The PDK used here is ASAP7 with modified .lib files: the timing, capacitance and power values were changed, while the .lef, .gds and wire RC files are unchanged. All results below are for the modified .lib, and differ from what the original PDK gives.

$ cat src/rtl/inst_fetch.sv
// -----------------------------------------------------------------------------
// inst_fetch
//   Instruction fetch stage. Owns the program counter, presents it to a
//   combinational instruction memory, and loads the fetched word into the IF/ID
//   pipeline register. A four-state controller (BOOT, RUN, HALT, ERR) handles
//   stalls, taken branches/jumps, the halt instruction and misaligned targets.
//
// Ports
//   clk_i              rising-edge clock
//   rst_i              synchronous active-high reset
//   imem_addr_o        byte address to instruction memory (always the PC)
//   imem_clear_o       forces memory read data to zero outside RUN
//   imem_inst_i        combinational read data for imem_addr_o
//   stall_i            hold PC and IF/ID
//   redirect_valid_i   taken branch/jump: flush IF/ID and load redirect_target_i
//   redirect_target_i  new PC, used only when redirect_valid_i is set
//   if_id_pc_o         PC of the instruction in IF/ID
//   if_id_inst_o       instruction in IF/ID
//   if_id_valid_o      IF/ID holds a real instruction (0 = bubble)
//   halted_o           fetch stopped (HALT or ERR)
//   misalign_err_o     sticky flag: a redirect target was not word aligned
//   fetch_count_o      instructions loaded into IF/ID since reset (wraps)
// -----------------------------------------------------------------------------
module inst_fetch #(
  parameter logic [31:0] RESET_PC  = 32'h0000_0000,
  parameter logic [31:0] HALT_INST = 32'h0010_0073
) (
  input  logic        clk_i,
  input  logic        rst_i,
  output logic [31:0] imem_addr_o,
  output logic        imem_clear_o,
  input  logic [31:0] imem_inst_i,
  input  logic        stall_i,
  input  logic        redirect_valid_i,
  input  logic [31:0] redirect_target_i,
  output logic [31:0] if_id_pc_o,
  output logic [31:0] if_id_inst_o,
  output logic        if_id_valid_o,
  output logic        halted_o,
  output logic        misalign_err_o,
  output logic [31:0] fetch_count_o
);

  typedef enum logic [1:0] {
    ST_BOOT = 2'd0,
    ST_RUN  = 2'd1,
    ST_HALT = 2'd2,
    ST_ERR  = 2'd3
  } state_e;

  // A target is usable only if it lands on a 32-bit instruction boundary.
  function automatic logic is_word_aligned(input logic [1:0] addr_lsb);
    return (addr_lsb == 2'b00);
  endfunction

  state_e      state_q,        state_d;
  logic [31:0] pc_q,           pc_d;
  logic [31:0] if_id_pc_q,     if_id_pc_d;
  logic [31:0] if_id_inst_q,   if_id_inst_d;
  logic        if_id_valid_q,  if_id_valid_d;
  logic [31:0] fetch_count_q,  fetch_count_d;
  logic        misalign_q,     misalign_d;
  logic        halted_q,       halted_d;
  logic        imem_clear_q,   imem_clear_d;

  // Next-state and datapath decisions for one cycle.
  always_comb begin
    state_d       = state_q;
    pc_d          = pc_q;
    if_id_pc_d    = if_id_pc_q;
    if_id_inst_d  = if_id_inst_q;
    if_id_valid_d = if_id_valid_q;
    fetch_count_d = fetch_count_q;
    misalign_d    = misalign_q;

    case (state_q)
      ST_BOOT: begin
        // One settling cycle: memory is still cleared, nothing is loaded.
        state_d = ST_RUN;
      end

      ST_RUN, ST_HALT: begin
        if (redirect_valid_i) begin
          // Redirect wins over stall and halt detection; the wrong-path
          // instruction in IF/ID is squashed either way.
          if_id_pc_d    = 32'h0000_0000;
          if_id_inst_d  = 32'h0000_0000;
          if_id_valid_d = 1'b0;
          if (is_word_aligned(redirect_target_i[1:0])) begin
            pc_d    = redirect_target_i;
            state_d = ST_RUN;
          end else begin
            misalign_d = 1'b1;
            state_d    = ST_ERR;
          end
        end else if (state_q == ST_HALT) begin
          // The halt instruction stays visible for exactly one unstalled cycle.
          if (!stall_i) begin
            if_id_valid_d = 1'b0;
          end else begin
            if_id_valid_d = if_id_valid_q;
          end
        end else if (stall_i) begin
          state_d = ST_RUN;
        end else begin
          if_id_pc_d    = pc_q;
          if_id_inst_d  = imem_inst_i;
          if_id_valid_d = 1'b1;
          fetch_count_d = fetch_count_q + 32'd1;
          // The halt word is delivered downstream but the PC parks on it.
          if (imem_inst_i == HALT_INST) begin
            state_d = ST_HALT;
          end else begin
            pc_d    = pc_q + 32'd4;
            state_d = ST_RUN;
          end
        end
      end

      ST_ERR: begin
        // Terminal: only reset leaves this state.
        if_id_valid_d = 1'b0;
        state_d       = ST_ERR;
      end

      default: begin
        state_d = ST_BOOT;
      end
    endcase

    // Status outputs are registered from the next state so they line up
    // with the state register itself.
    halted_d     = (state_d == ST_HALT) || (state_d == ST_ERR);
    imem_clear_d = (state_d != ST_RUN);
  end

  // State and pipeline register update with synchronous reset.
  always_ff @(posedge clk_i) begin
    if (rst_i) begin
      state_q       <= ST_BOOT;
      pc_q          <= RESET_PC;
      if_id_pc_q    <= 32'h0000_0000;
      if_id_inst_q  <= 32'h0000_0000;
      if_id_valid_q <= 1'b0;
      fetch_count_q <= 32'h0000_0000;
      misalign_q    <= 1'b0;
      halted_q      <= 1'b0;
      imem_clear_q  <= 1'b1;
    end else begin
      state_q       <= state_d;
      pc_q          <= pc_d;
      if_id_pc_q    <= if_id_pc_d;
      if_id_inst_q  <= if_id_inst_d;
      if_id_valid_q <= if_id_valid_d;
      fetch_count_q <= fetch_count_d;
      misalign_q    <= misalign_d;
      halted_q      <= halted_d;
      imem_clear_q  <= imem_clear_d;
    end
  end

  assign imem_addr_o    = pc_q;
  assign imem_clear_o   = imem_clear_q;
  assign if_id_pc_o     = if_id_pc_q;
  assign if_id_inst_o   = if_id_inst_q;
  assign if_id_valid_o  = if_id_valid_q;
  assign halted_o       = halted_q;
  assign misalign_err_o = misalign_q;
  assign fetch_count_o  = fetch_count_q;

  inst_fetch_chk u_chk (
    .clk_i          (clk_i),
    .rst_i          (rst_i),
    .halted_i       (halted_q),
    .imem_clear_i   (imem_clear_q),
    .misalign_err_i (misalign_q)
  );

endmodule

// -----------------------------------------------------------------------------
// inst_fetch_chk
//   Property checker for inst_fetch status outputs.
//
// Ports
//   clk_i, rst_i     clock and synchronous reset of the checked block
//   halted_i         halted output
//   imem_clear_i     memory clear output
//   misalign_err_i   sticky misalignment flag
// -----------------------------------------------------------------------------
module inst_fetch_chk (
  input logic clk_i,
  input logic rst_i,
  input logic halted_i,
  input logic imem_clear_i,
  input logic misalign_err_i
);

  // A stopped fetch unit must never let memory data through.
  a_halt_clears : assert property (@(posedge clk_i) disable iff (rst_i)
    halted_i |-> imem_clear_i);

  // A misaligned redirect always leaves fetch stopped.
  a_err_halts : assert property (@(posedge clk_i) disable iff (rst_i)
    misalign_err_i |-> halted_i);

  // The error flag only clears through reset.
  a_err_sticky : assert property (@(posedge clk_i) disable iff (rst_i)
    misalign_err_i |=> misalign_err_i);

endmodule

$ cat config.mk
export PLATFORM = asap7
export DESIGN_NAME = inst_fetch
export DESIGN_NICKNAME = d
export VERILOG_FILES = /design/src/rtl/inst_fetch.sv
export SDC_FILE = /design/constraint.sdc
export NUM_CORES = 1
export LEC_CHECK = 0
export BC_NLDM_LIB_FILES = /design/modified/asap7sc7p5t_AO_RVT_FF_nldm_211120.lib /design/modified/asap7sc7p5t_INVBUF_RVT_FF_nldm_220122.lib /design/modified/asap7sc7p5t_OA_RVT_FF_nldm_211120.lib /design/modified/asap7sc7p5t_SIMPLE_RVT_FF_nldm_211120.lib /design/modified/asap7sc7p5t_SEQ_RVT_FF_nldm_220123.lib
export BUFFER_PORTS_ARGS = -buffer_cell BUFx2_ASAP7_75t_R
export CORE_ASPECT_RATIO = 1.75
export CORE_UTILIZATION = 35
export CORNER = BC
export CTS_BUF_LIST = BUFx16f_ASAP7_75t_R
export CTS_CLUSTER_DIAMETER = 50
export DETAILED_ROUTE_END_ITERATION = 7
export PLACE_DENSITY = 0.6
export SYNTH_ARGS = -nofsm -noshare
export SYNTH_HDL_FRONTEND = slang
export SYNTH_SLANG_ARGS = --single-unit
$ cat constraint.sdc
# times in ps, capacitances in fF
create_clock -name clk_i -period 540 [get_ports clk_i]
set_input_delay 54 -clock clk_i [delete_from_list [all_inputs] [get_ports clk_i]]
set_output_delay 54 -clock clk_i [all_outputs]
set_load 1 [all_outputs]
$ cat asap7_excerpts/config.mk
# Some lines of asap7/config.mk
# A value set with ?= is a default, which the design's own settings replace.
export DONT_USE_CELLS          = *x1p*_ASAP7* *xp*_ASAP7*
export DONT_USE_CELLS          += SDF* ICG*
export IO_PLACER_H             ?= M4
export IO_PLACER_V             ?= M5
export PLACE_DENSITY ?= 0.60
export MIN_ROUTING_LAYER       ?= M2
export MIN_CLK_ROUTING_LAYER   ?= M4
export MAX_ROUTING_LAYER       ?= M7
$ cat asap7_excerpts/tech.lef
# Some lines of asap7/lef/asap7_tech_1x_201209.lef
LAYER M1
  TYPE ROUTING ;
  DIRECTION VERTICAL ;
  PITCH 0.036 ;
  WIDTH 0.018 ;
END M1
LAYER M2
  TYPE ROUTING ;
  DIRECTION HORIZONTAL ;
  WIDTH 0.018 ;
  PITCH 0.045 0.036 ;
END M2
LAYER M3
  TYPE ROUTING ;
  DIRECTION VERTICAL ;
  PITCH 0.036 ;
  WIDTH 0.018 ;
END M3
LAYER M4
  TYPE ROUTING ;
  DIRECTION HORIZONTAL ;
  PITCH 0.048 ;
  WIDTH 0.024 ;
END M4
LAYER M5
  TYPE ROUTING ;
  DIRECTION VERTICAL ;
  PITCH 0.048 ;
  WIDTH 0.024 ;
END M5
LAYER M6
  TYPE ROUTING ;
  DIRECTION HORIZONTAL ;
  PITCH 0.064 ;
  WIDTH 0.032 ;
END M6
LAYER M7
  TYPE ROUTING ;
  DIRECTION VERTICAL ;
  PITCH 0.064 ;
  WIDTH 0.032 ;
  TYPE ROUTING ;
  DIRECTION VERTICAL ;
END M7
# Some lines of asap7/lef/asap7sc7p5t_28_R_1x_220121a.lef
SITE asap7sc7p5t
  CLASS CORE ;
  SIZE 0.054 BY 0.270 ;
END asap7sc7p5t
$ cat asap7_excerpts/setRC.tcl
# Some lines of asap7/setRC.tcl
# Resistance in kohm and capacitance in fF, per um of wire. Final timing uses extracted values instead.
set_layer_rc -layer M2 -resistance 4.62311E-02 -capacitance 1.84542E-01
set_layer_rc -layer M3 -resistance 3.63251E-02 -capacitance 1.53955E-01
set_layer_rc -layer M4 -resistance 2.03083E-02 -capacitance 1.89434E-01
set_layer_rc -layer M5 -resistance 1.93005E-02 -capacitance 1.71593E-01
set_layer_rc -layer M6 -resistance 1.18619E-02 -capacitance 1.76146E-01
set_layer_rc -layer M7 -resistance 1.25311E-02 -capacitance 1.47030E-01
set_wire_rc -signal -resistance 3.23151E-02 -capacitance 1.73323E-01
set_wire_rc -clock -resistance 5.13971E-02 -capacitance 1.44549E-01
$ cat asap7_excerpts/modified/cells.lib
/* Modified .lib (not the original ASAP7 values) */
/* Excerpt of the modified library that the flow read. It holds, for a selection of cell families,
   the type with the most total area after synthesis of run 1. Some cells of the worst setup path
   after layout of run 1 are included. Delay tables are given for some arcs of that path, cut to the
   rows and columns near its slews and loads. Where several tables fit an arc's edges, the slowest
   sets its delay; tables that set no delay on this path are left out. The other tables are samples,
   cut to their first index points. Units and nominal conditions, the same in each file, are given
   once. Other cells, attributes and tables are omitted. */
/* /design/modified/asap7sc7p5t_AO_RVT_FF_nldm_211120.lib (modified) */
library (asap7sc7p5t_AO_RVT_FF_nldm_211120) {
  delay_model : table_lookup;
  capacitive_load_unit (1,ff);
  leakage_power_unit : "1pW";
  time_unit : "1ps";
  voltage_unit : "1V";
  nom_voltage : 0.77;
  lu_table_template (delay_template_7x7_x1) {
    variable_1 : input_net_transition;
    variable_2 : total_output_net_capacitance;
  }
  cell (AO21x1_ASAP7_75t_R) {
    area : 0.08748;
    leakage_power () {
      value : 123.023;
    }
    pin (Y) {
      direction : output;
      function : "(A1 * A2) + (B)";
    }
    pin (A1) {
      direction : input;
      capacitance : 0.508407;
    }
    pin (A2) {
      direction : input;
      capacitance : 0.520022;
    }
    pin (B) {
      direction : input;
      capacitance : 0.52026;
    }
  }
  cell (AO221x1_ASAP7_75t_R) {
    area : 0.1458;
    pin (Y) {
      direction : output;
      function : "(A1 * A2) + (B1 * B2) + (C)";
      timing () {
        related_pin : "C";
        timing_sense : positive_unate;
        timing_type : combinational;
        when : "(A1 * !A2 * B1 * !B2)";
        cell_fall (delay_template_7x7_x1) {
          index_1 ("10, 20, 40");
          index_2 ("0.72, 1.44, 2.88");
          values ( \
            "28.513, 31.8347, 37.3338", \
            "31.4323, 34.7446, 40.2524", \
            "36.3903, 39.771, 45.4017" \
          );
        }
      }
    }
    pin (A1) {
      direction : input;
      capacitance : 0.430006;
    }
    pin (A2) {
      direction : input;
      capacitance : 0.401974;
    }
    pin (B1) {
      direction : input;
      capacitance : 0.467757;
    }
    pin (B2) {
      direction : input;
      capacitance : 0.440821;
    }
    pin (C) {
      direction : input;
      capacitance : 0.438218;
    }
  }
}
/* /design/modified/asap7sc7p5t_INVBUF_RVT_FF_nldm_220122.lib (modified) */
library (asap7sc7p5t_INVBUF_RVT_FF_nldm_211120) {
  lu_table_template (delay_template_7x7_x1) {
    variable_1 : input_net_transition;
    variable_2 : total_output_net_capacitance;
  }
  cell (BUFx2_ASAP7_75t_R) {
    area : 0.0729;
    leakage_power () {
      value : 83.4995;
    }
    pin (Y) {
      direction : output;
      function : "A";
    }
    pin (A) {
      direction : input;
      capacitance : 0.438552;
    }
  }
  cell (BUFx3_ASAP7_75t_R) {
    area : 0.08748;
    pin (Y) {
      direction : output;
      function : "A";
      timing () {
        related_pin : "A";
        timing_sense : positive_unate;
        timing_type : combinational;
        cell_fall (delay_template_7x7_x1) {
          index_1 ("10, 20, 40");
          index_2 ("23.04, 46.08, 92.16");
          values ( \
            "34.8799, 54.3962, 93.3028", \
            "38.2492, 57.7449, 96.6672", \
            "43.6669, 63.1729, 102.053" \
          );
        }
      }
    }
    pin (A) {
      direction : input;
      capacitance : 0.52707;
    }
  }
  cell (INVx1_ASAP7_75t_R) {
    area : 0.04374;
    leakage_power () {
      value : 54.1429;
    }
    pin (Y) {
      direction : output;
      function : "!A";
      timing () {
        related_pin : "A";
        timing_sense : negative_unate;
        timing_type : combinational;
        cell_fall (delay_template_7x7_x1) {
          index_1 ("40, 80, 160");
          index_2 ("2.88, 5.76");
          values ( \
            "19.4421, 28.3399", \
            "24.9818, 37.052", \
            "31.8894, 47.6774" \
          );
        }
      }
    }
    pin (A) {
      direction : input;
      capacitance : 0.711065;
    }
  }
}
/* /design/modified/asap7sc7p5t_OA_RVT_FF_nldm_211120.lib (modified) */
library (asap7sc7p5t_OA_RVT_FF_nldm_211120) {
  lu_table_template (delay_template_7x7_x1) {
    variable_1 : input_net_transition;
    variable_2 : total_output_net_capacitance;
  }
  power_lut_template (power_template_7x7_x1) {
    variable_1 : input_transition_time;
    variable_2 : total_output_net_capacitance;
  }
  cell (OA211x2_ASAP7_75t_R) {
    area : 0.11664;
    pin (Y) {
      direction : output;
      function : "(A1 * B * C) + (A2 * B * C)";
      timing () {
        related_pin : "B";
        timing_sense : positive_unate;
        timing_type : combinational;
        when : "(A1 * A2 * C)";
        cell_fall (delay_template_7x7_x1) {
          index_1 ("10, 20");
          index_2 ("1.44, 2.88");
          values ( \
            "26.0683, 28.8289", \
            "29.0709, 31.8354" \
          );
        }
      }
    }
    pin (A1) {
      direction : input;
      capacitance : 0.579048;
    }
    pin (A2) {
      direction : input;
      capacitance : 0.610348;
    }
    pin (B) {
      direction : input;
      capacitance : 0.467608;
    }
    pin (C) {
      direction : input;
      capacitance : 0.478569;
    }
  }
  cell (OA21x2_ASAP7_75t_R) {
    area : 0.10206;
    leakage_power () {
      value : 107.738;
    }
    pin (Y) {
      direction : output;
      function : "(A1 * B) + (A2 * B)";
      internal_power () {
        related_pin : "B";
        when : "(!A1 * A2)";
        rise_power (power_template_7x7_x1) {
          index_1 ("5, 10");
          index_2 ("1.44, 2.88");
          values ( \
            "0.163614, 0.171186", \
            "0.159168, 0.166237" \
          );
        }
      }
    }
    pin (A1) {
      direction : input;
      capacitance : 0.661642;
    }
    pin (A2) {
      direction : input;
      capacitance : 0.693884;
    }
    pin (B) {
      direction : input;
      capacitance : 0.680863;
    }
  }
}
/* /design/modified/asap7sc7p5t_SIMPLE_RVT_FF_nldm_211120.lib (modified) */
library (asap7sc7p5t_SIMPLE_RVT_FF_nldm_250407) {
  lu_table_template (delay_template_7x7) {
    variable_1 : input_net_transition;
    variable_2 : total_output_net_capacitance;
  }
  power_lut_template (power_template_7x7) {
    variable_1 : input_transition_time;
    variable_2 : total_output_net_capacitance;
  }
  cell (AND2x2_ASAP7_75t_R) {
    area : 0.08748;
    cell_leakage_power : 84.0783;
    leakage_power () {
      value : 84.0783;
    }
    pin (Y) {
      direction : output;
      function : "(A * B)";
      timing () {
        related_pin : "A";
        timing_sense : positive_unate;
        timing_type : combinational;
        cell_fall (delay_template_7x7) {
          index_1 ("160, 320");
          index_2 ("2.88, 5.76, 11.52");
          values ( \
            "53.528, 58.6309, 67.1352", \
            "72.6638, 78.3081, 87.3176" \
          );
        }
      }
    }
    pin (A) {
      direction : input;
      capacitance : 0.475043;
    }
    pin (B) {
      direction : input;
      capacitance : 0.484689;
    }
  }
  cell (MAJx2_ASAP7_75t_R) {
    area : 0.13122;
    cell_leakage_power : 129.735;
    leakage_power () {
      value : 129.735;
    }
    pin (Y) {
      direction : output;
      function : "(A * B) + (A * C) + (B * C)";
      timing () {
        related_pin : "A";
        timing_sense : positive_unate;
        timing_type : combinational;
        cell_rise (delay_template_7x7) {
          index_1 ("5, 10, 20");
          index_2 ("1.44, 2.88");
          values ( \
            "21.937, 25.3309", \
            "23.8436, 27.2323", \
            "27.6151, 30.9937" \
          );
        }
      }
    }
    pin (A) {
      direction : input;
      capacitance : 0.574277;
    }
    pin (B) {
      direction : input;
      capacitance : 1.08811;
    }
    pin (C) {
      direction : input;
      capacitance : 0.937042;
    }
  }
  cell (NAND2x1_ASAP7_75t_R) {
    area : 0.08748;
    cell_leakage_power : 128.52;
    leakage_power () {
      value : 128.52;
    }
    pin (Y) {
      direction : output;
      function : "(!A) + (!B)";
      timing () {
        related_pin : "A";
        timing_sense : negative_unate;
        timing_type : combinational;
        cell_rise (delay_template_7x7) {
          index_1 ("5, 10, 20");
          index_2 ("0.72, 1.44, 2.88");
          values ( \
            "11.71, 14.7334, 20.6104", \
            "14.1849, 17.2264, 23.1435", \
            "18.5644, 22.1833, 28.3336" \
          );
        }
      }
    }
    pin (A) {
      direction : input;
      capacitance : 1.03582;
    }
    pin (B) {
      direction : input;
      capacitance : 1.03733;
    }
  }
  cell (NOR2x1_ASAP7_75t_R) {
    area : 0.08748;
    cell_leakage_power : 45.8729;
    leakage_power () {
      value : 45.8729;
    }
    pin (Y) {
      direction : output;
      function : "(!A * !B)";
      timing () {
        related_pin : "A";
        timing_sense : negative_unate;
        timing_type : combinational;
        cell_rise (delay_template_7x7) {
          index_1 ("5, 10");
          index_2 ("0.72, 1.44, 2.88");
          values ( \
            "10.0221, 12.8124, 18.2699", \
            "11.8222, 14.7016, 20.1864" \
          );
        }
      }
    }
    pin (A) {
      direction : input;
      capacitance : 1.07855;
    }
    pin (B) {
      direction : input;
      capacitance : 1.09315;
    }
  }
  cell (OR3x1_ASAP7_75t_R) {
    area : 0.08748;
    cell_leakage_power : 94.6487;
    leakage_power () {
      value : 94.6487;
    }
    pin (Y) {
      direction : output;
      function : "(A) + (B) + (C)";
      timing () {
        related_pin : "A";
        timing_sense : positive_unate;
        timing_type : combinational;
        cell_rise (delay_template_7x7) {
          index_1 ("5, 10, 20");
          index_2 ("0.72, 1.44, 2.88");
          values ( \
            "9.98553, 12.0661, 15.9658", \
            "11.3922, 13.4754, 17.3826", \
            "13.3136, 15.4268, 19.3875" \
          );
        }
      }
      internal_power () {
        related_pin : "C";
        rise_power (power_template_7x7) {
          index_1 ("5, 10");
          index_2 ("0.72, 1.44, 2.88");
          values ( \
            "0.346977, 0.358332, 0.367651", \
            "0.338339, 0.347368, 0.358063" \
          );
        }
      }
    }
    pin (A) {
      direction : input;
      capacitance : 0.679843;
    }
    pin (B) {
      direction : input;
      capacitance : 0.637714;
    }
    pin (C) {
      direction : input;
      capacitance : 0.672119;
    }
  }
  cell (XNOR2x2_ASAP7_75t_R) {
    area : 0.16038;
    cell_leakage_power : 191.413;
    leakage_power () {
      value : 191.413;
    }
    pin (Y) {
      direction : output;
      function : "(A * B) + (!A * !B)";
      timing () {
        related_pin : "A";
        timing_sense : non_unate;
        timing_type : combinational;
        cell_rise (delay_template_7x7) {
          index_1 ("5, 10, 20");
          index_2 ("1.44, 2.88, 5.76");
          values ( \
            "33.1765, 36.8043, 43.3176", \
            "35.0251, 38.6616, 45.1683", \
            "38.2606, 41.8925, 48.416" \
          );
        }
      }
    }
    pin (A) {
      direction : input;
      capacitance : 0.790035;
    }
    pin (B) {
      direction : input;
      capacitance : 0.740468;
    }
  }
}
/* /design/modified/asap7sc7p5t_SEQ_RVT_FF_nldm_220123.lib (modified) */
library (asap7sc7p5t_SEQ_RVT_FF_nldm_220123) {
  lu_table_template (delay_template_7x7) {
    variable_1 : input_net_transition;
    variable_2 : total_output_net_capacitance;
  }
  power_lut_template (passive_power_template_7x1) {
    variable_1 : input_transition_time;
  }
  cell (DFFHQNx1_ASAP7_75t_R) {
    area : 0.2916;
    leakage_power () {
      value : 271.256;
    }
    pin (QN) {
      direction : output;
      function : "IQN";
      timing () {
        related_pin : "CLK";
        timing_sense : non_unate;
        timing_type : rising_edge;
        cell_rise (delay_template_7x7) {
          index_1 ("5, 10");
          index_2 ("2.88, 5.76, 11.52");
          values ( \
            "64.65, 78.5072, 102.764", \
            "66.9897, 80.8781, 105.155" \
          );
        }
      }
    }
    pin (CLK) {
      direction : input;
      capacitance : 0.375847;
      internal_power () {
        when : "(!D * !QN)";
        fall_power (passive_power_template_7x1) {
          index_1 ("5, 10");
          values ( \
            "0.70804, 0.702325" \
          );
        }
      }
    }
    pin (D) {
      direction : input;
      capacitance : 0.447372;
    }
    ff (IQN,IQNN) {
      clocked_on : "CLK";
      next_state : "!D";
    }
  }
}
Results with the modified .lib:
=== Word-level counts from Yosys, hierarchy flattened ===
Index checks and enable logic that the tools add are counted.

* Register bits: 134
* Input port bits: 68
* Output and inout port bits: 132
* Word-level logic and storage cells: 59

* Add/sub/neg operators: 2
* Equal/unequal tests: 12
* Mux-type cells: 22
* Bitwise operators: 4
* Reduce and logical (&&, ||, !) cells: 10

{| class="wikitable"
|+ Operator list
! cell !! count
|-
| 2-to-1 mux 32 bit || 11
|-
| adder 32 x 1 -> 32 bit, second input constant || 1
|-
| adder 32 x 3 -> 32 bit, second input constant || 1
|-
| == test 32 x 21 -> 1 bit, second input constant || 1
|-
| 2-to-1 mux 2 bit || 5
|-
| == test 2 bit, second input constant || 4
|-
| != test 2 x 1 -> 1 bit, second input constant || 3
|-
| one-hot mux 2 bit (3 select lines) || 1
|-
| AND reduction 3 bit || 2
|-
| AND reduction 5 bit || 1
|-
| logical NOT 2 bit || 2
|-
| 2-to-1 mux 1 bit || 4
|-
| != test 2 bit, second input constant || 2
|-
| NOT 1 bit || 4
|-
| AND reduction 4 bit || 1
|-
| != test 3 bit, second input constant || 1
|-
| == test 2 x 1 -> 1 bit, second input constant || 1
|-
| one-hot mux 1 bit (2 select lines) || 1
|-
| AND reduction 2 bit || 1
|-
| nonzero test 2 bit || 1
|-
| OR reduction 2 bit || 1
|-
| logical OR 1 bit || 1
|}

=== Logic depth before layout (Yosys ltp) ===
Gate-level depths: netlist of run 1.

* Depth after elaboration: 8
* Mapped depth: 9
* Mapped depth without buffers: 6

=== Worst setup path after synthesis of run 1 ===
No wires, ideal clock.

* Path kind: reg2reg
* From: register pc_q[5], in the netlist imem_addr_o[5]
* To: register pc_q[24], in the netlist imem_addr_o[24]
* Library setup time: 22.6 ps
* Arrival: 269.0 ps
* Required time: 517.4 ps
* Setup slack: 248.4 ps
* Cell stages (with the launch flop): 10
* Path buffers: 3
* Clock period less this slack: 291.6 ps
* Cell sequence: DFFHQNx1 > BUFx6f > OR5x2 > OR4x2 > BUFx6f > OR4x1 > OR3x1 > OAI21x1 > AO32x1 > BUFx3

* Longest elaborated chain between the ends: 5

{| class="wikitable"
|+ RTL lines
! element !! RTL line !! RTL
|-
| start: declaration || 57 || <nowiki>logic [31:0] pc_q, pc_d;</nowiki>
|-
| start signal: assignment || 151 || <nowiki>pc_q <= pc_d;</nowiki>
|-
| adder 32 x 3 -> 32 bit || 114 || <nowiki>pc_d = pc_q + 32'd4;</nowiki>
|-
| 2-to-1 mux 32 bit || 111 || <nowiki>if (imem_inst_i == HALT_INST) begin</nowiki>
|-
| 2-to-1 mux 32 bit || 103 || <nowiki>end else if (stall_i) begin</nowiki>
|-
| 2-to-1 mux 32 bit || 96 || <nowiki>end else if (state_q == ST_HALT) begin</nowiki>
|-
| 2-to-1 mux 32 bit || 83 || <nowiki>if (redirect_valid_i) begin</nowiki>
|}

Every way passes these cells. The select of a mux whose other input is x is not followed.
A chain may end at the register's enable or synchronous reset.

=== Use of the excerpt's cells after synthesis of run 1 ===
{| class="wikitable"
|+ Instances and area
! cell !! count !! area of all instances (µm²)
|-
| DFFHQNx1 || 133 || 38.783
|-
| OR3x1 || 106 || 9.273
|-
| OA21x2 || 75 || 7.654
|-
| INVx1 || 172 || 7.523
|-
| NOR2x1 || 80 || 6.998
|-
| BUFx2 || 71 || 5.176
|-
| AO21x1 || 32 || 2.799
|-
| XNOR2x2 || 16 || 2.566
|-
| NAND2x1 || 26 || 2.274
|-
| AND2x2 || 21 || 1.837
|-
| OA211x2 || 15 || 1.750
|-
| AO221x1 || 7 || 1.021
|-
| BUFx3 || 4 || 0.350
|-
| MAJx2 || 1 || 0.131
|-
| other types (23) || 156 || 18.444
|-
| total || 915 || 106.580
|}

=== Worst setup path after layout of run 1, arc by arc ===
Extracted parasitics: loads include the wires, and delays are computed at the effective capacitance, not at the whole load.

* Path kind: reg2reg
* Launch clock arrival: 46.7 ps

{| class="wikitable"
|+ Arc by arc
! cell !! timing arc !! transitions !! input wire delay (ps) !! input transition (ps) !! fanout !! load capacitance (fF) !! arc delay (ps)
|-
| DFFHQNx1 || CLK->QN || rise->rise || 0.0 || 8.2 || 7 || 5.74 || 79.7
|-
| INVx1 || A->Y || rise->fall || 0.4 || 64.9 || 5 || 3.55 || 25.3
|-
| AO211x2 || C->Y || fall->fall || 0.1 || 33.5 || 6 || 5.88 || 38.0
|-
| BUFx3 || A->Y || fall->fall || 0.5 || 25.8 || 63 || 54.60 || 41.0
|-
| AND2x2 || A->Y || fall->fall || 46.3 || 175.8 || 5 || 3.70 || 56.7
|-
| AO221x1 || C->Y || fall->fall || 0.1 || 20.2 || 1 || 0.67 || 31.2
|-
| OA211x2 || B->Y || fall->fall || 0.1 || 12.0 || 1 || 0.59 || 25.0
|}

* Arrival: 391.2 ps
* Required time: 578.7 ps
* Setup slack: 187.5 ps

Results with the modified .lib:
==> metrics.txt, run 1 <==
# TYPE chip_impl_metric gauge
chip_impl_metric{name="whs_path_depth",unit=""} 3
chip_impl_info{name="worst_r2r_startpoint",value="halted_o"} 1
chip_impl_metric{name="vias_per_cell",unit=""} 6.554
chip_impl_metric{name="io_buffers",unit=""} 199
chip_impl_info{name="rsz_0062_raised_after_global_routing",value="no"} 1
chip_impl_metric{name="die_width",unit="um"} 15.19
chip_impl_metric{name="wire_per_inst",unit="um"} 2.250
chip_impl_metric{name="drc",unit=""} 0
chip_impl_metric{name="cap_viol_max_count",unit=""} 0
chip_impl_metric{name="ir_worst_vdd",unit="mV"} 2.532
chip_impl_info{name="start_kind",value="flop"} 1
chip_impl_metric{name="initialDrtViolationCount",unit=""} 130
chip_impl_metric{name="pin_count_of_the_biggest_net_entering_global_routing",unit=""} 113
chip_impl_metric{name="slew_viol_final",unit=""} 0
chip_impl_metric{name="crit_buf_inv",unit=""} 2
chip_impl_metric{name="synthDominantCellAreaShare",unit="%"} 36.39
chip_impl_metric{name="floorplan.initialDensity",unit="%"} 35.39
chip_impl_metric{name="clk_latency",unit="ps"} 48
chip_impl_info{name="min-delay-start",value="redirect_target_i[15]"} 1
chip_impl_metric{name="finalClockSkew",unit="ps"} 4.470
chip_impl_metric{name="report.final.hold_viol_count",unit=""} 0
chip_impl_metric{name="finalSetupViolations",unit=""} 0
chip_impl_metric{name="ff_to_ff_setup_slack",unit="ps"} 188
chip_impl_metric{name="syn_area_per_cell",unit="um2"} 0.1165
chip_impl_info{name="tritoncts_clock_tree",value="done"} 1
chip_impl_metric{name="slew_headroom",unit="%"} 6.260
chip_impl_metric{name="period_needed",unit="ps"} 352.5
chip_impl_info{name="commonest_cells_after_routing_fill_and_taps_aside",value="198 x BUFx2, 177 x INVx1, 133 x DFFHQNx1, 106 x OR3x1, 80 x NOR2x1"} 1
chip_impl_metric{name="pwr_density_cell",unit="nW/um2"} 7114
chip_impl_metric{name="clkSinkCount",unit=""} 133
chip_impl_metric{name="htreeDepth",unit=""} 4
chip_impl_metric{name="cts.repair.resized",unit=""} 0
chip_impl_metric{name="num_vias",unit=""} 8153
chip_impl_metric{name="io_pins",unit=""} 200
chip_impl_metric{name="netlist_instances",unit=""} 915
chip_impl_metric{name="clk_pin_slew",unit="ps"} 9
chip_impl_metric{name="area_delta_synth_final",unit="%"} 20.20
chip_impl_metric{name="fin_setup_tns",unit="ps"} 0
chip_impl_info{name="crit_chain",value="INVx1 > AO211x2 > BUFx3 > AND2x2 > AO221x1 > OA211x2"} 1
chip_impl_metric{name="wp_data_arrival",unit="ps"} 391
chip_impl_info{name="cp_slowest_cell",value="DFFHQNx1"} 1
chip_impl_metric{name="number_of_warning_messages_in_the_yosys_log",unit=""} 1
chip_impl_metric{name="detailedRoute.firstPassIterationCount",unit=""} 4
chip_impl_info{name="cp-end-kind",value="flop"} 1
chip_impl_metric{name="row_count",unit=""} 85
chip_impl_metric{name="place.detailed.hpwl",unit="mm"} 2.097
chip_impl_info{name="layout.cells.most_common",value="BUFx2"} 1
chip_impl_info{name="min_to",value="imem_addr_o[15]"} 1
chip_impl_metric{name="grtUsageTotal",unit="%"} 8.789
chip_impl_info{name="synth_area_leaders",value="DFFHQNx1 36%, OR3x1 8.7%, OA21x2 7.2%"} 1
chip_impl_metric{name="synthDistinctLibCells",unit=""} 37
chip_impl_metric{name="m4_wirelength",unit="um"} 261
chip_impl_metric{name="m3_length",unit="mm"} 1.448
chip_impl_metric{name="post_cts_hold_buffer_count",unit=""} 0
chip_impl_info{name="reg2reg_to",value="imem_addr_o[29]"} 1
chip_impl_metric{name="drive_above_1_share",unit="%"} 36.59
chip_impl_metric{name="drt.antenna.violating_nets",unit=""} 0
chip_impl_metric{name="ctsLongestPathBuffers",unit=""} 2
chip_impl_info{name="clockRootBuffer",value="BUFx16f"} 1
chip_impl_metric{name="die_h",unit="um"} 25.08
chip_impl_metric{name="detail_route.wirelength.m2",unit="mm"} 1.004
chip_impl_metric{name="cp_max_fo",unit=""} 63
chip_impl_metric{name="fmaxAchievable",unit="GHz"} 2.837
chip_impl_info{name="worst_hold_path_type",value="in -> reg"} 1
chip_impl_metric{name="mappedNetlistArea",unit="um2"} 106.6
chip_impl_metric{name="tritoncts.num_buffers",unit=""} 17
chip_impl_info{name="worst-setup-path-type",value="reg -> reg"} 1
chip_impl_metric{name="number_of_global_route_vias_before_repair",unit=""} 7773
chip_impl_metric{name="cp_slowest_stage_delay",unit="ps"} 80
chip_impl_metric{name="finalWeightedCongestion",unit=""} 0.5484
chip_impl_info{name="cell_family_with_most_cp_delay",value="compound AO/OA/AOI/OAI gates"} 1
chip_impl_metric{name="worstRegToRegCells",unit=""} 6
chip_impl_metric{name="fp.coreArea",unit="um2"} 301.2
chip_impl_metric{name="timing_worst_slew_pin_value",unit="ps"} 300.0
chip_impl_metric{name="worst-endpoint-required",unit="ps"} 579
chip_impl_metric{name="synth.ff_latch_count",unit=""} 133
chip_impl_metric{name="finalNetCount",unit=""} 1129
chip_impl_metric{name="post-cts-setup-buffer-count",unit=""} 0
chip_impl_info{name="run_status",value="finished, final reports clean"} 1
chip_impl_info{name="synth_top_area_cell",value="DFFHQNx1"} 1
chip_impl_metric{name="layout_worst_path_cycle_share",unit="%"} 65.27
chip_impl_metric{name="finalPower",unit="mW"} 0.9114
chip_impl_metric{name="globalRouteOverflowTotal",unit=""} 0
chip_impl_metric{name="static-leakage-power",unit="nW"} 107.2
chip_impl_metric{name="antenna-diode-count",unit=""} 0
chip_impl_metric{name="wirelength",unit="mm"} 2.799
chip_impl_metric{name="die_area",unit="um2"} 381.1
chip_impl_metric{name="synth_seq_area_share",unit="%"} 36.39
chip_impl_metric{name="grt_pass1_wl",unit="mm"} 4.190
chip_impl_metric{name="postSynthNetCount",unit=""} 983
## where the power goes
| part | total (mW) | internal, mW | switching, mW | leakage, nW |
|---|---|---|---|---|
| combinational | 0.112 | 0.0466 | 0.0654 | 60.7 |
| sequential | 0.393 | 0.379 | 0.0134 | 39.3 |
| clock | 0.407 | 0.258 | 0.148 | 7.17 |
| total | 0.911 | 0.684 | 0.227 | 107 |
## worst reg2reg max path, stage delays in order, from the launching register on
cell and delay, ps:
DFFHQNx1 80, INVx1 26, AO211x2 38, BUFx3 41
AND2x2 103, AO221x1 31, OA211x2 25
## layout make-up
cell class | count | area [um2]
well taps | 170 | 4.957
multi-input cells | 531 | 54.28
clock buffers | 21 | 6.736
flip-flops and latches | 133 | 38.78
clock inverters | 11 | 0.6415
repair buffers | 206 | 15.19
fillers | 1659 | 173.0
inverters | 172 | 7.523
## worst max-delay path by stage
stage	cells after the start	endpoint	slack [ps]	start
after global placement	7	imem_addr_o[26]	208	redirect_valid_i
final	6	imem_addr_o[29]	188	halted_o
after global routing	6	imem_addr_o[29]	186	halted_o
after CTS	6	imem_addr_o[29]	214	halted_o
after detailed placement	7	imem_addr_o[27]	204	redirect_valid_i
after floorplan	9	imem_addr_o[24]	248	imem_addr_o[5]
## state kept, by name, indices dropped and copies added (netlist names)
signal and count:
if_id_valid_o 1, state_q 1, halted_o 1, if_id_pc_o 32
imem_clear_o 1, imem_addr_o 32, if_id_inst_o 32, misalign_err_o 1
fetch_count_o 32
## Yosys cell counts, drive strengths merged
master,number
XNOR2,28
AO31,2
AO221,7
INV,172
MAJ,1
AND5,1
AND3,18
AO32,7
OR4,33
OR2,18
NOR3,2
BUF,79
XOR2,1
NOR2,80
AO21,32
OA21,75
AND2,21
OR5,16
OR3,109
DFFHQN,133
NAND2,26
OA211,15
AOI211,3
OA31,2
OAI21,16
AO211,1
AOI22,1
AOI21,16
## stage by stage
stage                     util, %  cells  area [um2]  setup slack (ps)  hold WS [ps]
after floorplan                 -    915       106.6             248.4         58.88
after global placement      40.09   1212       120.7             207.7         62.98
after detailed placement    40.09   1212       120.7             204.1         62.39
after CTS                   42.54   1244       128.1             213.6         32.93
after global routing        42.54   1244       128.1             186.3         33.85
final                       42.54   1244       128.1             187.5         35.83
## cells by family (layout without fill, tap and decap cells)
logic type / count (synthesis) / in the layout / share of synthesized area (%)
AND/OR/NAND/NOR: 324 / 324 / 27.85
buffers and inverters: 251 / 410 / 12.74
AO/OA/AOI/OAI: 177 / 177 / 18.37
flip-flops: 133 / 133 / 36.39
XOR/XNOR: 29 / 29 / 4.528
adder cells (fa/ha/maj): 1 / 1 / 0.1231
## per-layer routing
metal,share of wire [%],GRT usage [%]
M2,36,17.54
M3,52,18.76
M4,9.3,3.440
M5,3.1,2.863
M6,0,0
M7,0,0
Note: power is estimated with default switching activity, not from simulation.
==> inputs of run 2 (changes only) <==
==> constraint.sdc (replaced) <==
# times in ps, capacitances in fF
create_clock -name clk_i -period 345 [get_ports clk_i]
set_input_delay 34.5 -clock clk_i [delete_from_list [all_inputs] [get_ports clk_i]]
set_output_delay 34.5 -clock clk_i [all_outputs]
set_load 1 [all_outputs]
Results with the modified .lib:
==> run 2 against run 1 <==
- final cell count up 1.9%
- maximum frequency up 11%
- die area unchanged
- critical path depth up 2
- register-to-register slack worse by 160 ps
- first-iteration DRC count down 0.77%
- sequential power up 55%
- final area up 1.5%
- total power up 54%
- critical endpoint is now if_id_inst_o[22]
==> metrics.txt, run 2 (synthesized netlist as in run 1, its figures left out) <==
# TYPE chip_impl_metric gauge
chip_impl_info{name="run_status",value="finished, final reports clean"} 1
chip_impl_metric{name="die_width",unit="um"} 15.19
chip_impl_metric{name="layout_worst_path_cycle_share",unit="%"} 92.15
chip_impl_metric{name="period_needed",unit="ps"} 317.9
chip_impl_info{name="rsz_0062_raised_after_global_routing",value="no"} 1
chip_impl_metric{name="area_delta_synth_final",unit="%"} 21.96
chip_impl_metric{name="finalSetupViolations",unit=""} 0
chip_impl_metric{name="io_pins",unit=""} 200
chip_impl_metric{name="static-leakage-power",unit="nW"} 109.8
chip_impl_metric{name="finalWeightedCongestion",unit=""} 0.5595
chip_impl_metric{name="pwr_density_cell",unit="nW/um2"} 10810
chip_impl_metric{name="htreeDepth",unit=""} 4
chip_impl_metric{name="report.final.hold_viol_count",unit=""} 0
chip_impl_metric{name="finalClockSkew",unit="ps"} 4.189
chip_impl_metric{name="vias_per_cell",unit=""} 6.528
chip_impl_metric{name="number_of_global_route_vias_before_repair",unit=""} 7905
chip_impl_info{name="startpoint",value="halted_o"} 1
chip_impl_info{name="worst_hold_path_type",value="in -> reg"} 1
chip_impl_metric{name="pre_cts_ws",unit="ps"} 33.77
chip_impl_metric{name="die_area",unit="um2"} 381.1
chip_impl_metric{name="die_h",unit="um"} 25.08
chip_impl_info{name="crit_path_frequent_cell",value="BUFx3"} 1
chip_impl_metric{name="fin_setup_tns",unit="ps"} 0
chip_impl_metric{name="worst-endpoint-required",unit="ps"} 375
chip_impl_info{name="start_kind",value="flop"} 1
chip_impl_info{name="min-delay-start",value="redirect_target_i[9]"} 1
chip_impl_metric{name="grt_pass1_wl",unit="mm"} 4.302
chip_impl_metric{name="clk_pin_slew",unit="ps"} 9
chip_impl_metric{name="detailedRoute.firstPassIterationCount",unit=""} 4
chip_impl_metric{name="tritoncts.num_buffers",unit=""} 17
chip_impl_metric{name="slew_viol_final",unit=""} 0
chip_impl_metric{name="fp.coreArea",unit="um2"} 301.2
chip_impl_metric{name="ir_worst_vdd",unit="mV"} 3.446
chip_impl_info{name="worst-setup-path-type",value="reg -> reg"} 1
chip_impl_metric{name="timing_worst_slew_pin_value",unit="ps"} 193.5
chip_impl_metric{name="antenna-diode-count",unit=""} 0
chip_impl_metric{name="post-cts-setup-buffer-count",unit=""} 0
chip_impl_metric{name="row_count",unit=""} 85
chip_impl_metric{name="floorplan.initialDensity",unit="%"} 35.39
chip_impl_metric{name="clk_latency",unit="ps"} 47
chip_impl_metric{name="cap_viol_max_count",unit=""} 0
chip_impl_metric{name="postPlaceCellArea",unit="um2"} 123.0
chip_impl_metric{name="grtUsageTotal",unit="%"} 9.046
chip_impl_metric{name="fmaxAchievable",unit="GHz"} 3.146
chip_impl_metric{name="drt.antenna.violating_nets",unit=""} 0
chip_impl_metric{name="ff_to_ff_setup_slack",unit="ps"} 27
chip_impl_metric{name="drc",unit=""} 0
chip_impl_metric{name="num_vias",unit=""} 8277
chip_impl_info{name="worst_r2r_startpoint",value="halted_o"} 1
chip_impl_info{name="clockRootBuffer",value="BUFx16f"} 1
chip_impl_metric{name="post-route-cell-area",unit="um2"} 130.0
chip_impl_info{name="commonest_cells_after_routing_fill_and_taps_aside",value="198 x BUFx2, 179 x INVx1, 133 x DFFHQNx1, 106 x OR3x1, 80 x NOR2x1"} 1
chip_impl_metric{name="cp_max_fo",unit=""} 32
chip_impl_info{name="layout.cells.most_common",value="BUFx2"} 1
chip_impl_metric{name="drive_above_1_share",unit="%"} 37.80
chip_impl_metric{name="cp_slowest_stage_delay",unit="ps"} 52
chip_impl_metric{name="globalRouteOverflowTotal",unit=""} 0
chip_impl_metric{name="place.detailed.hpwl",unit="mm"} 2.105
chip_impl_metric{name="wp_data_arrival",unit="ps"} 348
chip_impl_metric{name="cts.repair.resized",unit=""} 0
chip_impl_info{name="cp_slowest_cell",value="DFFHQNx1"} 1
chip_impl_metric{name="post_cts_hold_buffer_count",unit=""} 0
chip_impl_metric{name="ctsLongestPathBuffers",unit=""} 2
chip_impl_metric{name="io_buffers",unit=""} 199
chip_impl_metric{name="slew_headroom",unit="%"} 39.52
chip_impl_metric{name="finalNetCount",unit=""} 1153
chip_impl_metric{name="clkSinkCount",unit=""} 133
chip_impl_metric{name="wire_per_inst",unit="um"} 2.237
chip_impl_metric{name="post-route-worst-setup-slack",unit="ps"} 27.10
chip_impl_metric{name="pin_count_of_the_biggest_net_entering_global_routing",unit=""} 78
chip_impl_info{name="tritoncts_clock_tree",value="done"} 1
chip_impl_metric{name="initialDrtViolationCount",unit=""} 129
chip_impl_info{name="crit_chain",value="BUFx3 > INVx1 > AO211x2 > BUFx3 > NAND2x2 > BUFx3 > OA21x2 > NOR2x1"} 1
chip_impl_metric{name="wirelength",unit="mm"} 2.837
chip_impl_info{name="cp-end-kind",value="flop"} 1
==> run 2: final cells by class <==
class,count,area (um2)
clock inverters,12,0.6124
repair buffers,230,17.41
multi-input cells,531,54.28
fillers,1591,171.2
flip-flops and latches,133,38.78
well taps,170,4.957
clock buffers,20,6.415
inverters,172,7.523
==> run 2: worst max-delay path: cells and delay by family, from the launching register on <==
kind | cells | cell delay, ps
buffers and inverters | 4 | 106
and+or+nand+nor | 2 | 56
DFF | 1 | 52
AOI/OAI and AO/OA | 2 | 55
==> run 2: final timing paths <==
kind,to,depth (start not counted)
min,imem_addr_o[9],3
max,if_id_inst_o[22],8
min reg2reg,imem_addr_o[0],1
max reg2reg,if_id_inst_o[22],8
==> run 2: where the power goes <==
part / internal [mW] / leakage, nW / total [mW] / switching [mW]
combinational: 0.0764 / 63.8 / 0.188 / 0.111
sequential: 0.594 / 39.3 / 0.608 / 0.0140
clock: 0.385 / 6.75 / 0.609 / 0.225
total: 1.05 / 110 / 1.41 / 0.350
==> run 2: per-layer routing <==
layer	track usage, %	part of all wire, %	up-vias	routed length (um)
M1	-	-	3301	-
M2	18.27	36	4438	1021
M3	19.17	51	455	1456
M4	3.211	9.3	83	265
M5	3.197	3.3	0	94
M6	0	0	0	0
M7	0	0	-	0
==> run 2: per-stage QoR <==
stage / power (mW) / util [%] / hold WS, ps / std cells
finish: 1.405 / 43.16 / 14.92 / 1268
global route: 1.445 / 43.16 / 13.29 / 1268
CTS: 1.417 / 43.16 / 11.76 / 1268
detailed placement: 0.8104 / 40.83 / 61.53 / 1236
global placement: 0.8097 / 40.83 / 61.63 / 1236
floorplan: 0.7604 / - / 48.87 / 915
==> inputs of run 3 (changes only) <==
--- a/config.mk
+++ b/config.mk
@@ -8,12 +8,12 @@
 export BC_NLDM_LIB_FILES = /design/modified/asap7sc7p5t_AO_RVT_FF_nldm_211120.lib /design/modified/asap7sc7p5t_INVBUF_RVT_FF_nldm_220122.lib /design/modified/asap7sc7p5t_OA_RVT_FF_nldm_211120.lib /design/modified/asap7sc7p5t_SIMPLE_RVT_FF_nldm_211120.lib /design/modified/asap7sc7p5t_SEQ_RVT_FF_nldm_220123.lib
 export BUFFER_PORTS_ARGS = -buffer_cell BUFx2_ASAP7_75t_R
 export CORE_ASPECT_RATIO = 1.75
-export CORE_UTILIZATION = 35
+export CORE_UTILIZATION = 55
 export CORNER = BC
 export CTS_BUF_LIST = BUFx16f_ASAP7_75t_R
 export CTS_CLUSTER_DIAMETER = 50
 export DETAILED_ROUTE_END_ITERATION = 7
-export PLACE_DENSITY = 0.6
+export PLACE_DENSITY = 0.85
 export SYNTH_ARGS = -nofsm -noshare
 export SYNTH_HDL_FRONTEND = slang
 export SYNTH_SLANG_ARGS = --single-unit
==> constraint.sdc (replaced) <==
# times in ps, capacitances in fF
create_clock -name clk_i -period 353 [get_ports clk_i]
set_input_delay 35.3 -clock clk_i [delete_from_list [all_inputs] [get_ports clk_i]]
set_output_delay 35.3 -clock clk_i [all_outputs]
set_load 1 [all_outputs]
Results with the modified .lib:
==> run 3 against run 2 <==
- critical path depth decreased by 2
- clock skew increased by 2.0 ps
- routed wire length decreased by 13%
- final cell count decreased by 4.1%
- highest routed layer unchanged
- register-to-register slack got worse by 6 ps
- critical endpoint is now imem_addr_o[29]
- critical path type unchanged
- first-iteration DRC count increased by 43%
- clock power decreased by 2%
- maximum frequency decreased by 4.1%
- total power decreased by 2.5%
- utilization increased by 24 points
==> metrics.txt, run 3 (synthesized netlist as in run 1, its figures left out) <==
# TYPE chip_impl_metric gauge
chip_impl_info{name="run_status",value="finished, final reports clean"} 1
chip_impl_metric{name="finalClockSkew",unit="ps"} 6.141
chip_impl_metric{name="finalNetCount",unit=""} 1138
chip_impl_metric{name="pre_cts_ws",unit="ps"} 41.21
chip_impl_metric{name="area.sequential",unit="um2"} 38.78
chip_impl_info{name="rsz_0062_raised_after_global_routing",value="no"} 1
chip_impl_info{name="layout.cells.most_common",value="BUFx2"} 1
chip_impl_metric{name="grt_pass1_wl",unit="mm"} 3.824
chip_impl_metric{name="slew_headroom",unit="%"} 22.72
chip_impl_metric{name="clkSinkCount",unit=""} 133
chip_impl_metric{name="worstRegToRegCells",unit=""} 6
chip_impl_metric{name="globalRouteOverflowTotal",unit=""} 0
chip_impl_metric{name="slew_viol_final",unit=""} 0
chip_impl_metric{name="initialDrtViolationCount",unit=""} 185
chip_impl_metric{name="fmaxAchievable",unit="GHz"} 3.016
chip_impl_metric{name="ctsLongestPathBuffers",unit=""} 2
chip_impl_metric{name="post-route-cell-area",unit="um2"} 127.7
chip_impl_metric{name="clk_pin_slew",unit="ps"} 9
chip_impl_metric{name="wp_data_arrival",unit="ps"} 369
chip_impl_metric{name="post_cts_hold_buffer_count",unit=""} 0
chip_impl_metric{name="antenna-diode-count",unit=""} 0
chip_impl_metric{name="p_sw",unit="mW"} 0.3401
chip_impl_metric{name="num_vias",unit=""} 8281
chip_impl_metric{name="floorplan.initialDensity",unit="%"} 56.24
chip_impl_metric{name="die_width",unit="um"} 12.52
chip_impl_metric{name="die_h",unit="um"} 20.41
chip_impl_info{name="start_kind",value="flop"} 1
chip_impl_metric{name="wire_per_inst",unit="um"} 2.039
chip_impl_metric{name="tritoncts.num_buffers",unit=""} 17
chip_impl_metric{name="cts.repair.resized",unit=""} 0
chip_impl_metric{name="vias_per_cell",unit=""} 6.810
chip_impl_metric{name="layout_worst_path_cycle_share",unit="%"} 93.94
chip_impl_metric{name="pwr_density_cell",unit="nW/um2"} 10730
chip_impl_metric{name="detailedRoute.firstPassIterationCount",unit=""} 4
chip_impl_metric{name="static-leakage-power",unit="nW"} 108.2
chip_impl_metric{name="place.detailed.hpwl",unit="mm"} 1.839
chip_impl_metric{name="row_count",unit=""} 67
chip_impl_metric{name="period_needed",unit="ps"} 331.6
chip_impl_metric{name="finalWeightedCongestion",unit=""} 0.5693
chip_impl_info{name="clockRootBuffer",value="BUFx16f"} 1
chip_impl_metric{name="ir_worst_vdd",unit="mV"} 7.734
chip_impl_metric{name="drt.antenna.violating_nets",unit=""} 0
chip_impl_metric{name="drive_above_1_share",unit="%"} 37.52
chip_impl_metric{name="io_pins",unit=""} 200
chip_impl_info{name="worst_hold_path_type",value="in -> reg"} 1
chip_impl_metric{name="fill_cells",unit=""} 1023
chip_impl_metric{name="whs_path_depth",unit=""} 4
chip_impl_metric{name="die_area",unit="um2"} 255.6
chip_impl_metric{name="clk_latency",unit="ps"} 48
chip_impl_metric{name="cap_viol_max_count",unit=""} 0
chip_impl_info{name="worst-setup-path-type",value="reg -> reg"} 1
chip_impl_metric{name="postPlaceCellArea",unit="um2"} 120.6
chip_impl_metric{name="report.final.hold_viol_count",unit=""} 0
chip_impl_info{name="cp-end-kind",value="flop"} 1
chip_impl_metric{name="fp.coreArea",unit="um2"} 189.5
chip_impl_metric{name="cell_internal_pwr",unit="mW"} 1.030
chip_impl_metric{name="netSwitchingFraction",unit="%"} 24.83
chip_impl_metric{name="finalSetupViolations",unit=""} 0
chip_impl_metric{name="htreeDepth",unit=""} 4
chip_impl_metric{name="post-cts-setup-buffer-count",unit=""} 0
chip_impl_metric{name="pin_count_of_the_biggest_net_entering_global_routing",unit=""} 112
chip_impl_info{name="tritoncts_clock_tree",value="done"} 1
chip_impl_metric{name="multi_input_comb_area",unit="um2"} 54.28
chip_impl_metric{name="post-route-worst-setup-slack",unit="ps"} 21.38
chip_impl_metric{name="area_delta_synth_final",unit="%"} 19.79
chip_impl_metric{name="p_seq_share",unit="%"} 43.6
chip_impl_metric{name="cp_max_fo",unit=""} 65
chip_impl_metric{name="worst-endpoint-required",unit="ps"} 390
chip_impl_metric{name="drc",unit=""} 0
chip_impl_metric{name="fin_setup_tns",unit="ps"} 0
chip_impl_metric{name="number_of_global_route_vias_before_repair",unit=""} 7855
chip_impl_metric{name="io_buffers",unit=""} 199
chip_impl_metric{name="power.share.combinational",unit="%"} 12.8
chip_impl_metric{name="clockPowerShare",unit="%"} 43.6
chip_impl_info{name="commonest_cells_after_routing_fill_and_taps_aside",value="198 x BUFx2, 172 x INVx1, 133 x DFFHQNx1, 106 x OR3x1, 80 x NOR2x1"} 1
chip_impl_metric{name="timing_worst_slew_pin_value",unit="ps"} 247.3
chip_impl_metric{name="grtUsageTotal",unit="%"} 11.73
chip_impl_metric{name="wirelength",unit="mm"} 2.479
[run 3: metrics by stage]
| stage | util, % | total power [mW] | hold WS, ps | cells |
|---|---|---|---|---|
| after detailed placement | 63.63 | 0.7856 | 61.71 | 1185 |
| after floorplan | - | 0.7432 | 49.67 | 915 |
| final | 67.37 | 1.370 | 16.34 | 1216 |
| after global placement | 63.63 | 0.7842 | 61.17 | 1185 |
| after CTS | 67.37 | 1.373 | 14.54 | 1216 |
| after global routing | 67.37 | 1.399 | 16.78 | 1216 |
[run 3: final timing paths]
kind	end	start	slack [ps]
worst max register to register	imem_addr_o[29]	halted_o	21
worst min-delay path	imem_addr_o[11]	redirect_target_i[11]	16
worst max-delay path	imem_addr_o[29]	halted_o	21
worst min register to register	imem_addr_o[1]	imem_addr_o[1]	63
[run 3: layout make-up]
type	count	share of cell area, %
inverter	172	5.892
sequential	133	30.38
clock inverter	11	0.5253
tap	134	3.060
multi-input combinational	531	42.51
clock buffer	20	5.025
timing repair buffer	215	12.61
[run 3: metal layers]
metal | up-vias | track usage, % | wire length, um
M1 | 3273 | - | -
M5 | 0 | 3.633 | 105
M7 | - | 0 | 0
M3 | 517 | 26.33 | 1324
M2 | 4381 | 21.85 | 749
M6 | 0 | 0 | 0
M4 | 110 | 4.827 | 298
[run 3: critical path: stages (launching register included)]
cell and delay (ps):
DFFHQNx1 81, INVx1 26, AO211x2 36, BUFx6f 25, AND2x2 52, AO221x1 31, OA211x2 25
[run 3: power groups by stage]
stage / Combinational (mW) / Clock [mW] / Sequential, mW
finish: 0.175 / 0.597 / 0.598
global route: 0.183 / 0.617 / 0.598
CTS: 0.175 / 0.600 / 0.598
detailed placement: 0.174 / 0 / 0.611
floorplan: 0.140 / 0 / 0.604
global placement: 0.173 / 0 / 0.611
